--- src/rtl/vmem_pkg.sv ---
// Shared constants for the vector memory sequencer: state codes, word width
// and lane-slice helpers.
package vmem_pkg;

  localparam int WORD       = 32;
  localparam int NLANES_DEF = 5;
  localparam int VSIZE_W    = 3;

  typedef logic [2:0] state_t;

  localparam state_t ST_IDLE   = 3'd0;
  localparam state_t ST_ISSUE  = 3'd1;
  localparam state_t ST_WAIT_R = 3'd2;
  localparam state_t ST_DONE   = 3'd3;
  localparam state_t ST_ERR    = 3'd4;

  function automatic int lane_lo(input int idx);
    return idx * WORD;
  endfunction

endpackage

--- src/rtl/vmem_lane_buf.sv ---
// Load capture bank: NLANES 32-bit lanes, cleared on load accept, one lane
// written per returned word.
module vmem_lane_buf
  import vmem_pkg::*;
#(
  parameter int NLANES = NLANES_DEF
) (
  input  logic                     clk,
  input  logic                     reset,
  input  logic                     clear,
  input  logic                     wr_en,
  input  logic [VSIZE_W-1:0]       idx,
  input  logic [WORD-1:0]          wdata,
  output logic [WORD*NLANES-1:0]   lanes
);

  always_ff @(posedge clk) begin
    if (!reset) begin
      lanes <= '0;
    end else if (clear) begin
      lanes <= '0;
    end else if (wr_en) begin
      for (int i = 0; i < NLANES; i++) begin
        if (idx == VSIZE_W'(i)) lanes[lane_lo(i) +: WORD] <= wdata;
      end
    end
  end

endmodule

--- src/rtl/vmem_seq.sv ---
// Vector load/store sequencer: splits one vector request into per-element
// word accesses and stalls the datapath until the whole vector completes.
//
// state   | meaning
// IDLE    | waiting for start; busy low
// ISSUE   | element k request held on the memory port until granted
// WAIT_R  | load element k granted, waiting for its read return
// DONE    | one-cycle completion pulse
// ERR     | one-cycle rejection pulse for a malformed request
module vmem_seq
  import vmem_pkg::*;
#(
  parameter int NLANES = NLANES_DEF,
  parameter int AW     = 32
) (
  input  logic                    clk,
  input  logic                    reset,
  input  logic                    start,
  input  logic                    is_store,
  input  logic [AW-1:0]           base_addr,
  input  logic [VSIZE_W-1:0]      vsize,
  input  logic [WORD*NLANES-1:0]  wlanes,
  output logic                    busy,
  output logic                    done,
  output logic                    err,
  output logic [WORD*NLANES-1:0]  rlanes,
  output logic                    mem_req,
  output logic                    mem_we,
  output logic [AW-1:0]           mem_addr,
  output logic [WORD-1:0]         mem_wdata,
  input  logic                    mem_gnt,
  input  logic                    mem_rvalid,
  input  logic [WORD-1:0]         mem_rdata
);

  state_t                  state;
  logic [VSIZE_W-1:0]      k;
  logic [VSIZE_W-1:0]      vsize_r;
  logic [AW-1:0]           base_r;
  logic                    store_r;
  logic [WORD*NLANES-1:0]  wlanes_r;

  logic                    req_bad;
  logic                    last;
  logic                    issue;
  logic [WORD-1:0]         lane_k;

  assign req_bad = (vsize == '0) || (int'(vsize) > NLANES) || (base_addr[1:0] != 2'b00);
  assign last    = (k == vsize_r - VSIZE_W'(1));
  assign issue   = (state == ST_ISSUE);

  always_ff @(posedge clk) begin
    if (!reset) begin
      state    <= ST_IDLE;
      k        <= '0;
      vsize_r  <= '0;
      base_r   <= '0;
      store_r  <= 1'b0;
      wlanes_r <= '0;
    end else begin
      case (state)
        ST_IDLE: begin
          if (start) begin
            base_r   <= base_addr;
            vsize_r  <= vsize;
            store_r  <= is_store;
            wlanes_r <= wlanes;
            k        <= '0;
            state    <= req_bad ? ST_ERR : ST_ISSUE;
          end
        end
        ST_ISSUE: begin
          if (mem_gnt) begin
            if (store_r) begin
              k     <= k + VSIZE_W'(1);
              state <= last ? ST_DONE : ST_ISSUE;
            end else begin
              state <= ST_WAIT_R;
            end
          end
        end
        ST_WAIT_R: begin
          if (mem_rvalid) begin
            if (last) begin
              state <= ST_DONE;
            end else begin
              k     <= k + VSIZE_W'(1);
              state <= ST_ISSUE;
            end
          end
        end
        default: state <= ST_IDLE;
      endcase
    end
  end

  always_comb begin
    lane_k = '0;
    for (int i = 0; i < NLANES; i++) begin
      if (k == VSIZE_W'(i)) lane_k = wlanes_r[lane_lo(i) +: WORD];
    end
  end

  // Port outputs are forced to zero outside ISSUE so the bus is quiet when idle.
  assign busy      = (state != ST_IDLE);
  assign done      = (state == ST_DONE);
  assign err       = (state == ST_ERR);
  assign mem_req   = issue;
  assign mem_we    = issue & store_r;
  assign mem_addr  = issue ? base_r + AW'({k, 2'b00}) : '0;
  assign mem_wdata = issue ? lane_k : '0;

  vmem_lane_buf #(.NLANES(NLANES)) u_lane_buf (
    .clk   (clk),
    .reset (reset),
    .clear (state == ST_IDLE && start && !is_store && !req_bad),
    .wr_en (state == ST_WAIT_R && mem_rvalid),
    .idx   (k),
    .wdata (mem_rdata),
    .lanes (rlanes)
  );

endmodule

--- config.mk ---
export PLATFORM = asap7
export DESIGN_NAME = vmem_seq
export DESIGN_NICKNAME = d
export VERILOG_FILES = /design/src/rtl/vmem_pkg.sv /design/src/rtl/vmem_lane_buf.sv /design/src/rtl/vmem_seq.sv
export SDC_FILE = /design/constraint.sdc
export NUM_CORES = 1
export LEC_CHECK = 0
export ABC_AREA = 1
export BUFFER_PORTS_ARGS = -buffer_cell BUFx2_ASAP7_75t_R
export CAP_MARGIN = 20
export CORE_MARGIN = 3
export CORE_UTILIZATION = 40
export CORNER = BC
export CTS_CLUSTER_DIAMETER = 30
export DETAILED_ROUTE_END_ITERATION = 10
export GPL_ROUTABILITY_DRIVEN = 0
export SLEW_MARGIN = 25
export SYNTH_ARGS = -nofsm -noshare
export SYNTH_HDL_FRONTEND = slang
export SYNTH_SLANG_ARGS = --single-unit
--- constraint.sdc ---
# times in ps, capacitances in fF
create_clock -name clk -period 370 [get_ports clk]
set_clock_uncertainty 10 [all_clocks]
set_input_delay 37 -clock clk [delete_from_list [all_inputs] [get_ports clk]]
set_output_delay 37 -clock clk [all_outputs]
set_load 0.5 [all_outputs]
# Word level (Yosys, flattened, before mapping)
# Index checks and enable logic that the tools add are counted.
[totals]
reg_bits = 362
in_bits = 233
output_inout_bits = 229
word_cells = 74
[classes]
n_lt_le_gt_ge = 1
reduce_logical = 23
bitwise_logic = 2
n_eq_ne = 14
addsub = 3
n_mux = 20
[op_table]
columns = ["op", "count"]
rows = [
  ["$mux 32", 7],
  ["$add 32x5->32", 1],
  ["$mux 3", 9],
  ["$pmux 3 s3", 2],
  ["$eq 3x2->1 const B", 4],
  ["$reduce_and 2->1", 6],
  ["$ne 2x2->1 const B", 5],
  ["$logic_not 3->1", 3],
  ["$eq 3x1->1 const B", 2],
  ["$eq 3x3->1 const B", 2],
  ["$reduce_and 6->1", 1],
  ["$reduce_bool 3->1", 2],
  ["$logic_and 1x1->1", 4],
  ["$mux 2", 2],
  ["$add 3x1->3 const B", 1],
  ["$eq 3x3->1", 1],
  ["$gt 3x3->1 const B", 1],
  ["$reduce_and 3->1", 1],
  ["$sub 3x1->3 const B", 1],
  ["$logic_not 1->1", 2],
  ["$logic_or 1x1->1", 2],
  ["$reduce_bool 2->1", 1],
  ["$reduce_or 2->1", 1],
  ["$and 1x1->1", 1],
  ["$not 1->1", 1],
]

# Longest topological paths before layout
# Gate-level depths: netlist of run 1.
[logic_depth]
depth_word = 7
mapped_depth = 12
depth_no_buf = 10

# Hierarchy
# A second synthesis of run 1 with hierarchy kept.
[hier_totals]
hier_cells = 2086
hier_area_um2 = 281.277
[by_module_without_submodules]
columns = ["module", "area_each_um2", "instances", "seq_area_each_um2", "cells_per_inst"]
rows = [
  ["vmem_seq", 153.484, 1, 58.903, 1154],
  ["vmem_lane_buf", 127.794, 1, 46.656, 932],
]

# Least setup slack after synthesis of run 1
# Ideal clock, no wire load.
[synth_timing]
path_type = "register to output"
startpoint = "reg k[1]"
endpoint = "out mem_addr[20]"
slack_ps = 95.6
t_required_ps = 323.0
arrival_time_ps = 227.4
stages_incl_launch_ff = 12
n_path_buf = 2
path_cell_list = "DFFHQNx1 BUFx3 INVx2 BUFx2 FAx1 INVx1 MAJx2 NAND2x1 NOR2x1 NAND2x1 XNOR2x2 NOR2x1"
[synth_between]
elab_chain_cells = 2
[synth_lines]
columns = ["item", "line_no", "source"]
rows = [
  ["from (decl)", "vmem_seq.sv:37", "logic [VSIZE_W-1:0] k;"],
  ["from (signal assigned)", "vmem_seq.sv:75", "k <= k + VSIZE_W'(1);"],
  ["from (signal assigned)", "vmem_seq.sv:87", "k <= k + VSIZE_W'(1);"],
  ["$add 32x5->32", "vmem_seq.sv:110", "assign mem_addr = issue ? base_r + AW'({k, 2'b00}) : '0;"],
  ["$mux 32", "vmem_seq.sv:110", ""],
  ["to (decl)", "vmem_seq.sv:29", "output logic [AW-1:0] mem_addr,"],
]
# No other way between the ends.

# Worst setup path in the final report of run 1
[layout_timing]
startpoint = "reg k[0]"
endpoint = "out mem_addr[28]"
# The elaborated chain is that of the path after synthesis.

==> results.json, run 1 <==
{
  "fillerInstances": 3298,
  "drc_errors": 0,
  "cts_buffers": 21,
  "syn_inst": 2038,
  "cts_tree": "built",
  "ys_ff_latch": 362,
  "vias": 22900,
  "grt_pass1_vias": 21000,
  "clockBufferDepth": 3,
  "start_util_pct": 40.9,
  "drt_iter0_drc": 409,
  "p_per_area_nw_per_um2": 11500,
  "dieArea_um2": 999,
  "finalCritPeriodShare_pct": 97.8,
  "cts.sinks": 362,
  "grt_max_degree": 67,
  "cts_root_buf": "BUFx8",
  "tightest_slew_ps": 148,
  "drive_above_1_share_pct": 50.5,
  "synth.cell_area_um2": 262,
  "max_cap_viol_count": 0,
  "hpwl_um": 6120,
  "setup_viol": 0,
  "yosys.area.top_type_share_pct": 40.2,
  "holdCritPathClass": "input pin to register",
  "status": "finished clean",
  "syn_to_final_growth_pct": 33.3,
  "htreeDepth": 1,
  "synth_warnings": 1,
  "whs_ps": 3.57,
  "synth_nets": 2272,
  "critPathMaxFanout": 10,
  "synth_cell_types": 34,
  "ff_latch_area_um2": 106,
  "placeableCoreArea_um2": 641,
  "max_freq_ghz": 2.76,
  "rows": 93,
  "p_leak_nw": 219,
  "grt_pass1_wl_um": 12400,
  "final_cells": 3271,
  "antennaDiodeCount": 0,
  "clk_latency_ps": 70,
  "hold_viol_final": 0,
  "wl_per_cell_um": 2.65,
  "yosys-top-cells-area": "DFFHQNx1 40%, NAND2x1 13%, AOI21x1 9.5%",
  "viasPerCell": 6.99,
  "slew_viol_final": 0,
  "port_buffers": 461,
  "die_w_um": 31.6,
  "fin_setup_tns_ps": 0,
  "track_usage_pct": 9.79,
  "drtAntennaViolNets": 0,
  "cp.arrival_ps": 315,
  "total_power_mw": 4.03,
  "multiInputGateArea_um2": 131,
  "nets": 3257,
  "post-place-cells": 2571,
  "startpoint_type": "register",
  "worstRegToRegCells": 8,
  "clk_pin_slew_ps": 14,
  "layout_min_cycle_time_ps": 362,
  "slew_headroom_pct": 53.6,
  "setup.worst_path.class": "register to primary output",
  "postCtsSetupBuffers": 0,
  "routed_wirelength_um": 8650,
  "drt_first_pass_iters": 5,
  "yosysSeqAreaShare_pct": 40.2,
  "holdPathStages": 4,
  "end_kind": "primary output",
  "rsz0062_at_grt": "no",
  "required_ps": 323,
  "io_pins": 462,
  "synth_area_leader_cell": "DFFHQNx1",
  "vdd_drop_max_mv": 4.74,
  "overflow": 0,
  "fp.dieH_um": 31.6,
  "syn_avg_cell_area_um2": 0.129
}
-- Yosys cell counts --
cell / count
AND3x4: 1
INVx1: 205
OR4x1: 73
OA21x2: 75
OR2x2: 3
NAND2x1: 381
INVx2: 5
NAND3x1: 9
BUFx3: 65
NOR3x1: 4
BUFx4f: 3
OR3x1: 1
FAx1: 1
AOI211x1: 2
BUFx6f: 2
MAJx2: 1
XNOR2x2: 3
AO21x1: 166
AOI21x1: 213
AND2x2: 11
AND4x1: 2
DFFHQNx1: 362
OA221x2: 31
OA22x2: 1
XOR2x2: 4
NAND3x2: 1
NAND2x2: 2
NOR2x1: 61
AND3x1: 14
OAI21x1: 15
AND3x2: 2
OA211x2: 178
BUFx2: 138
NOR2x2: 3
-- report_power, final --
part / internal (mW) / total (mW) / switching, mW
combinational: 0.505 / 0.961 / 0.456
sequential: 1.66 / 1.77 / 0.109
clock: 0.714 / 1.29 / 0.580
total: 2.88 / 4.03 / 1.14
-- cell type report --
type	instances	area share, %
Multi-Input combinational cell	1258	37.5
Sequential cell	362	30.2
Timing Repair Buffer	1170	24.8
Inverter	210	2.67
Clock buffer	32	2.60
Tap cell	233	1.94
Clock inverter	6	0.254
-- final timing paths --
check	slack [ps]	start	endpoint
max	8	k[0]	mem_addr[28]
min	4	wlanes[128]	wlanes_r[128]
max reg2reg	71	state[1]	wlanes_r[16]
min reg2reg	35	u_lane_buf.lanes[110]	u_lane_buf.lanes[110]
-- layout by cell type, fill, tap and decap left out, types with 4 or more instances in the layout --
master	netlist	routed
OR4x1	73	73
OA211x2	178	178
NOR3x1	4	4
AO21x1	166	166
NAND2x1	381	381
DFFHQNx1	362	359
INVx1	205	204
NOR2x1	61	61
BUFx12	0	5
NAND3x1	9	8
BUFx16f	0	18
INVx2	5	4
BUFx2	138	1123
OA21x2	75	75
XOR2x2	4	4
AND3x1	14	14
AOI21x1	213	213
OAI21x1	15	15
OA221x2	31	31
BUFx3	65	35
AND2x2	11	10
BUFx6f	2	12
-- stage by stage --
| step | util, % | area (um^2) | setup WS [ps] |
|---|---|---|---|
| after floorplan | - | 262 | 95.6 |
| after global placement | 45.4 | 291 | 63.2 |
| after detailed placement | 45.4 | 291 | 62.0 |
| after CTS | 53.0 | 340 | 4.34 |
| after global routing | 54.5 | 350 | 0.556 |
| final | 54.5 | 350 | 8.31 |
-- repair_timing --
action,in CTS,in global routing
pin swaps,0,6
endpoints found under the hold margin,359,184
cloned,0,0
endpoints found under the setup margin,25,13
gates resized for setup,4,1
hold buffers,525,137
-- registers in the layout, indices dropped and copies added, names as in the netlist --
signal and flops:
vsize_r 3, k 3, base_r 32, u_lane_buf.lanes 160
wlanes_r 160, store_r 1, state 3
-- worst max-delay path: stages, from the launching register on --
cell and delay [ps]:
DFFHQNx2 60, NOR2x2 17, FAx1 19, INVx1 17, MAJx2 24, NAND2x1 22
NOR2x1 22, INVx1 16, NOR2x1 11, NAND2x1 10, AOI21x1 8, BUFx2 16
-- metal layers --
layer / up-vias / share of wire (%) / GRT usage [%] / wire length, um
M2: 12300 / 35 / 20.9 / 3050
M1: 8782 / - / - / -
M6: 0 / 0 / 0 / 0
M7: - / 0 / 0 / 0
M5: 8 / 6.0 / 3.60 / 515
M3: 1481 / 44 / 18.1 / 3790
M4: 282 / 15 / 5.57 / 1300
-- cells by family after synthesis --
| group | share of synthesized area [%] |
|---|---|
| flops | 40.2 |
| fa+ha+maj | 0.128 |
| buf+inv | 9.78 |
| simple gates | 20.0 |
| xor+xnor | 0.428 |
| compound gates | 29.5 |
Power figures use the tool's default switching activity.
==> run 2: changes to the inputs <==
- CTS_BUF_LIST: default -> BUFx8_ASAP7_75t_R BUFx16f_ASAP7_75t_R
- clock period: 370 -> 340 ps (I/O delays scaled with it)
==> results.json, run 2 (synthesis results as in run 1) <==
{
  "grt_pass1_wl_um": 12200,
  "slowest_stage": "OR4x1",
  "port_buffers": 461,
  "rsz0062_at_grt": "yes",
  "pwr-share-seq_pct": 45.2,
  "start_util_pct": 40.9,
  "grt_util_m3_pct": 17.5,
  "slew_viol_final": 0,
  "path_buf_inv": 5,
  "p_leak_nw": 226,
  "vias": 23300,
  "whs_ps": 1.30,
  "total_power_mw": 4.25,
  "grt_max_degree": 96,
  "die_w_um": 31.6,
  "grt_use_m4_pct": 5.66,
  "pwr-share-comb_pct": 25.4,
  "end_kind": "primary output",
  "hpwl_um": 5980,
  "switching_share_pct": 29.0,
  "fin_setup_tns_ps": -648,
  "max_freq_ghz": 2.70,
  "violations": "negative setup slack",
  "track_usage_pct": 9.63,
  "cts_tree": "built",
  "global_route.peak_usage_layer": "M2",
  "cts.sinks": 362,
  "clockBufferDepth": 3,
  "wl_per_cell_um": 2.57,
  "rrSetupSlack_ps": 45,
  "viasPerCell": 6.96,
  "power.internal_mw": 3.02,
  "routed_wirelength_um": 8620,
  "biggestRegsByFlops": "u_lane_buf.lanes: 160 flops, wlanes_r: 160 flops, base_r: 32 flops",
  "finalCritPeriodShare_pct": 109,
  "grt_pass1_vias": 20400,
  "cts_root_buf": "BUFx8",
  "placeableCoreArea_um2": 641,
  "switching_power_mw": 1.23,
  "path_cells": "BUFx6f, BUFx3, INVx2, BUFx10, OR4x1, OA221x2, AOI21x1, BUFx2",
  "nets": 3334,
  "layout_min_cycle_time_ps": 371,
  "cp_top_family": "buffers and inverters",
  "pwr-share-clk_pct": 29.3,
  "htreeDepth": 1,
  "holdCritPathClass": "input pin to register",
  "globalRoutem2Util_pct": 20.9,
  "drtAntennaViolNets": 0,
  "slew_headroom_pct": 36.6,
  "clk_latency_ps": 71,
  "overflow": 0,
  "drive_above_1_share_pct": 51.8,
  "hold_viol_final": 0,
  "timing.final.ws_setup_ps": -30.9,
  "cp.arrival_ps": 327,
  "mostFrequentLayoutCell": "BUFx2",
  "required_ps": 296,
  "fp.dieH_um": 31.6,
  "max_cap_viol_count": 0,
  "dieArea_um2": 999,
  "cts_buffers": 21,
  "clk_pin_slew_ps": 15,
  "antennaDiodeCount": 0,
  "syn_to_final_growth_pct": 35.6,
  "io_pins": 462,
  "status": "complete, but fails checks",
  "critPathMaxFanout": 66,
  "tightest_slew_ps": 203,
  "pre_cts_slack_ps": 59.2,
  "setup.worst_path.class": "register to primary output",
  "rows": 93,
  "drt_iter0_drc": 481,
  "layout_common_cells": "1174 x BUFx2, 380 x NAND2x1, 359 x DFFHQNx1",
  "setup_viol": 31,
  "critPathMaxStageDelay_ps": 54,
  "drc_errors": 0,
  "p_per_area_nw_per_um2": 12000,
  "drt_first_pass_iters": 4,
  "startpoint_type": "register",
  "vdd_drop_max_mv": 4.83
}
[run 2: what timing repair did]
item,in CTS,in global routing
pin swaps,2,19
setup buffers,4,17
resized for setup,9,13
endpoints found under the setup margin,41,44
hold endpoints to repair,362,159
hold buffers,524,191
[run 2: power groups by stage]
stage	clock network [mW]	logic, mW	registers, mW
3_5_place_dp	0	0.803	1.98
2_1_floorplan	0	0.679	1.96
5_1_grt	1.30	1.13	1.93
4_1_cts	1.26	1.00	1.93
6_report	1.25	1.08	1.92
3_3_place_gp	0	0.800	1.98
[run 2: worst min-delay path, stage by stage]
cell	delay (ps)
BUFx2	10
BUFx2	12
BUFx2	18
NAND2x1	12
AOI21x1	8
[run 2: area by class of cell]
cell class | instances | area [um^2]
Inverter | 210 | 9.40
Fill cell | 3325 | 286
Tap cell | 233 | 6.79
Multi-Input combinational cell | 1258 | 132
Clock buffer | 27 | 7.49
Timing Repair Buffer | 1247 | 93.8
Sequential cell | 362 | 106
Clock inverter | 11 | 1.02
[run 2: metrics by stage]
| stage | instances | util (%) | cell area, um^2 |
|---|---|---|---|
| 6_report | 3348 | 55.4 | 356 |
| 5_1_grt | 3348 | 55.4 | 356 |
| 4_1_cts | 3140 | 53.0 | 340 |
| 3_5_place_dp | 2574 | 45.6 | 292 |
| 3_3_place_gp | 2574 | 45.6 | 292 |
| 2_1_floorplan | 2038 | - | 262 |
[run 2: routing by layer]
metal	part of all wire (%)	wire length, um
M3	44	3770
M5	5.7	492
M7	0	0
M6	0	0
M2	35	3030
M4	15	1330
[run 2: path summary, 6_finish.rpt]
check | endpoint | cells past startpoint | startpoint
worst max-delay path | mem_wdata[6] | 8 | k[0]
worst min-delay path | u_lane_buf.lanes[37] | 5 | mem_rdata[5]
worst max register to register | u_lane_buf.lanes[53] | 10 | k[0]
worst min register to register | u_lane_buf.lanes[119] | 2 | u_lane_buf.lanes[119]
==> run 3: changes to the inputs <==
- HOLD_SLACK_MARGIN: default -> 6.0
==> results.json, run 3 (synthesis results as in run 1) <==
{
  "status": "complete, but fails checks",
  "violations": "negative setup slack",
  "grt_pass1_vias": 20400,
  "fin_area_um2": 367,
  "grt_max_degree": 96,
  "drc_errors": 0,
  "layout_min_cycle_time_ps": 369,
  "mostFrequentLayoutCell": "BUFx2",
  "die_w_um": 31.6,
  "cts_buffers": 21,
  "biggestRegsByFlops": "u_lane_buf.lanes: 160 flops, wlanes_r: 160 flops, base_r: 32 flops",
  "route.m3.wl_um": 3970,
  "grt_pass1_wl_um": 12200,
  "clk_latency_ps": 71,
  "clk_pin_slew_ps": 15,
  "slew_viol_final": 0,
  "m2Wirelength_um": 3110,
  "pre_cts_slack_ps": 59.2,
  "holdCritPathClass": "input pin to register",
  "fp.dieH_um": 31.6,
  "utilization_pct": 57.2,
  "required_ps": 296,
  "drt_iter0_drc": 447,
  "timing.final.ws_setup_ps": -29.3,
  "setup_viol": 31,
  "drtAntennaViolNets": 0,
  "drive_above_1_share_pct": 54.1,
  "drt_first_pass_iters": 4,
  "final_cells": 3504,
  "vias": 24200,
  "tightest_slew_ps": 212,
  "htreeDepth": 1,
  "place_area_um2": 292,
  "nets": 3490,
  "cts_tree": "built",
  "hpwl_um": 5980,
  "hold_viol_final": 0,
  "startpoint_type": "register",
  "slowest_stage": "OR4x1",
  "wl_per_cell_um": 2.54,
  "cp.arrival_ps": 325,
  "syn_to_final_growth_pct": 40.0,
  "vdd_drop_max_mv": 5.00,
  "routed_wirelength_um": 8910,
  "critPathMaxStageDelay_ps": 52,
  "post-place-cells": 2574,
  "dieArea_um2": 999,
  "cts_root_buf": "BUFx8",
  "cts.sinks": 362,
  "critPathMaxFanout": 66,
  "clockBufferDepth": 3,
  "setup.worst_path.class": "register to primary output",
  "start_util_pct": 40.9,
  "track_usage_pct": 9.63,
  "m4_length_um": 1340,
  "path_cells": "BUFx6f, BUFx3, INVx2, BUFx6f, OR4x1, OA221x2, AOI21x1, BUFx3",
  "viasPerCell": 6.90,
  "antennaDiodeCount": 0,
  "rsz0062_at_grt": "yes",
  "overflow": 0,
  "max_cap_viol_count": 0,
  "p_leak_nw": 234,
  "total_power_mw": 4.29,
  "max_freq_ghz": 2.71,
  "placeableCoreArea_um2": 641,
  "layout_common_cells": "1325 x BUFx2, 380 x NAND2x1, 359 x DFFHQNx1",
  "end_kind": "primary output",
  "rows": 93,
  "p_per_area_nw_per_um2": 11700,
  "finalCritPeriodShare_pct": 109,
  "port_buffers": 461,
  "io_pins": 462,
  "slew_headroom_pct": 33.9
}
run 3: changes by cell type in the layout (fill, tap and decap cells not counted), sizes merged:
| cell | before | now |
|---|---|---|
| BUF | 1274 | 1430 |
run 3: cell type report:
type                            count  area [um^2]
Clock buffer                       27         7.49
Clock inverter                     11         1.02
Fill cell                        3194          274
Inverter                          210         9.42
Multi-Input combinational cell   1258          132
Sequential cell                   362          106
Tap cell                          233         6.79
Timing Repair Buffer             1403          105
run 3: worst paths after layout:
| check | slack (ps) | from | end | cells past startpoint |
|---|---|---|---|---|
| worst min register to register | 35 | u_lane_buf.lanes[119] | u_lane_buf.lanes[119] | 2 |
| worst max-delay path | -29 | k[0] | mem_wdata[13] | 8 |
| worst min-delay path | 9 | wlanes[88] | wlanes_r[88] | 5 |
| worst max register to register | 43 | k[0] | u_lane_buf.lanes[53] | 11 |
run 3: per-layer routing:
layer	vias up	GRT usage (%)
M6	0	0
M1	9248	-
M2	13000	21.0
M5	8	3.23
M3	1623	17.5
M7	-	0
M4	293	5.59
run 3: power breakdown:
group / internal [mW] / switching (mW) / leakage, nW
Sequential: 1.81 / 0.117 / 59.1
Clock: 0.636 / 0.611 / 8.01
Combinational: 0.601 / 0.519 / 167
run 3: what timing repair did:
item                                    in CTS  in global routing
hold buffers                               525                348
setup buffers                                4                 15
gates resized for setup                      9                 21
endpoints found under the hold margin      362                278
endpoints found under the setup margin      41                 44
pin swaps                                    2                 32
run 3: worst max-delay path, delay by kind of cell (launching register included):
family	cells	cell delay [ps]
AO/OA/AOI/OAI	2	32
AND/OR/NAND/NOR	1	52
buffers and inverters	5	69
flip-flops	1	46
run 3: stage by stage:
step / TNS, ps / hold WS, ps
floorplan: 0 / 29.6
finish: -544 / 8.88
global route: -468 / 4.98
global placement: 0 / 35.0
detailed placement: 0 / 35.1
CTS: 0 / -29.8
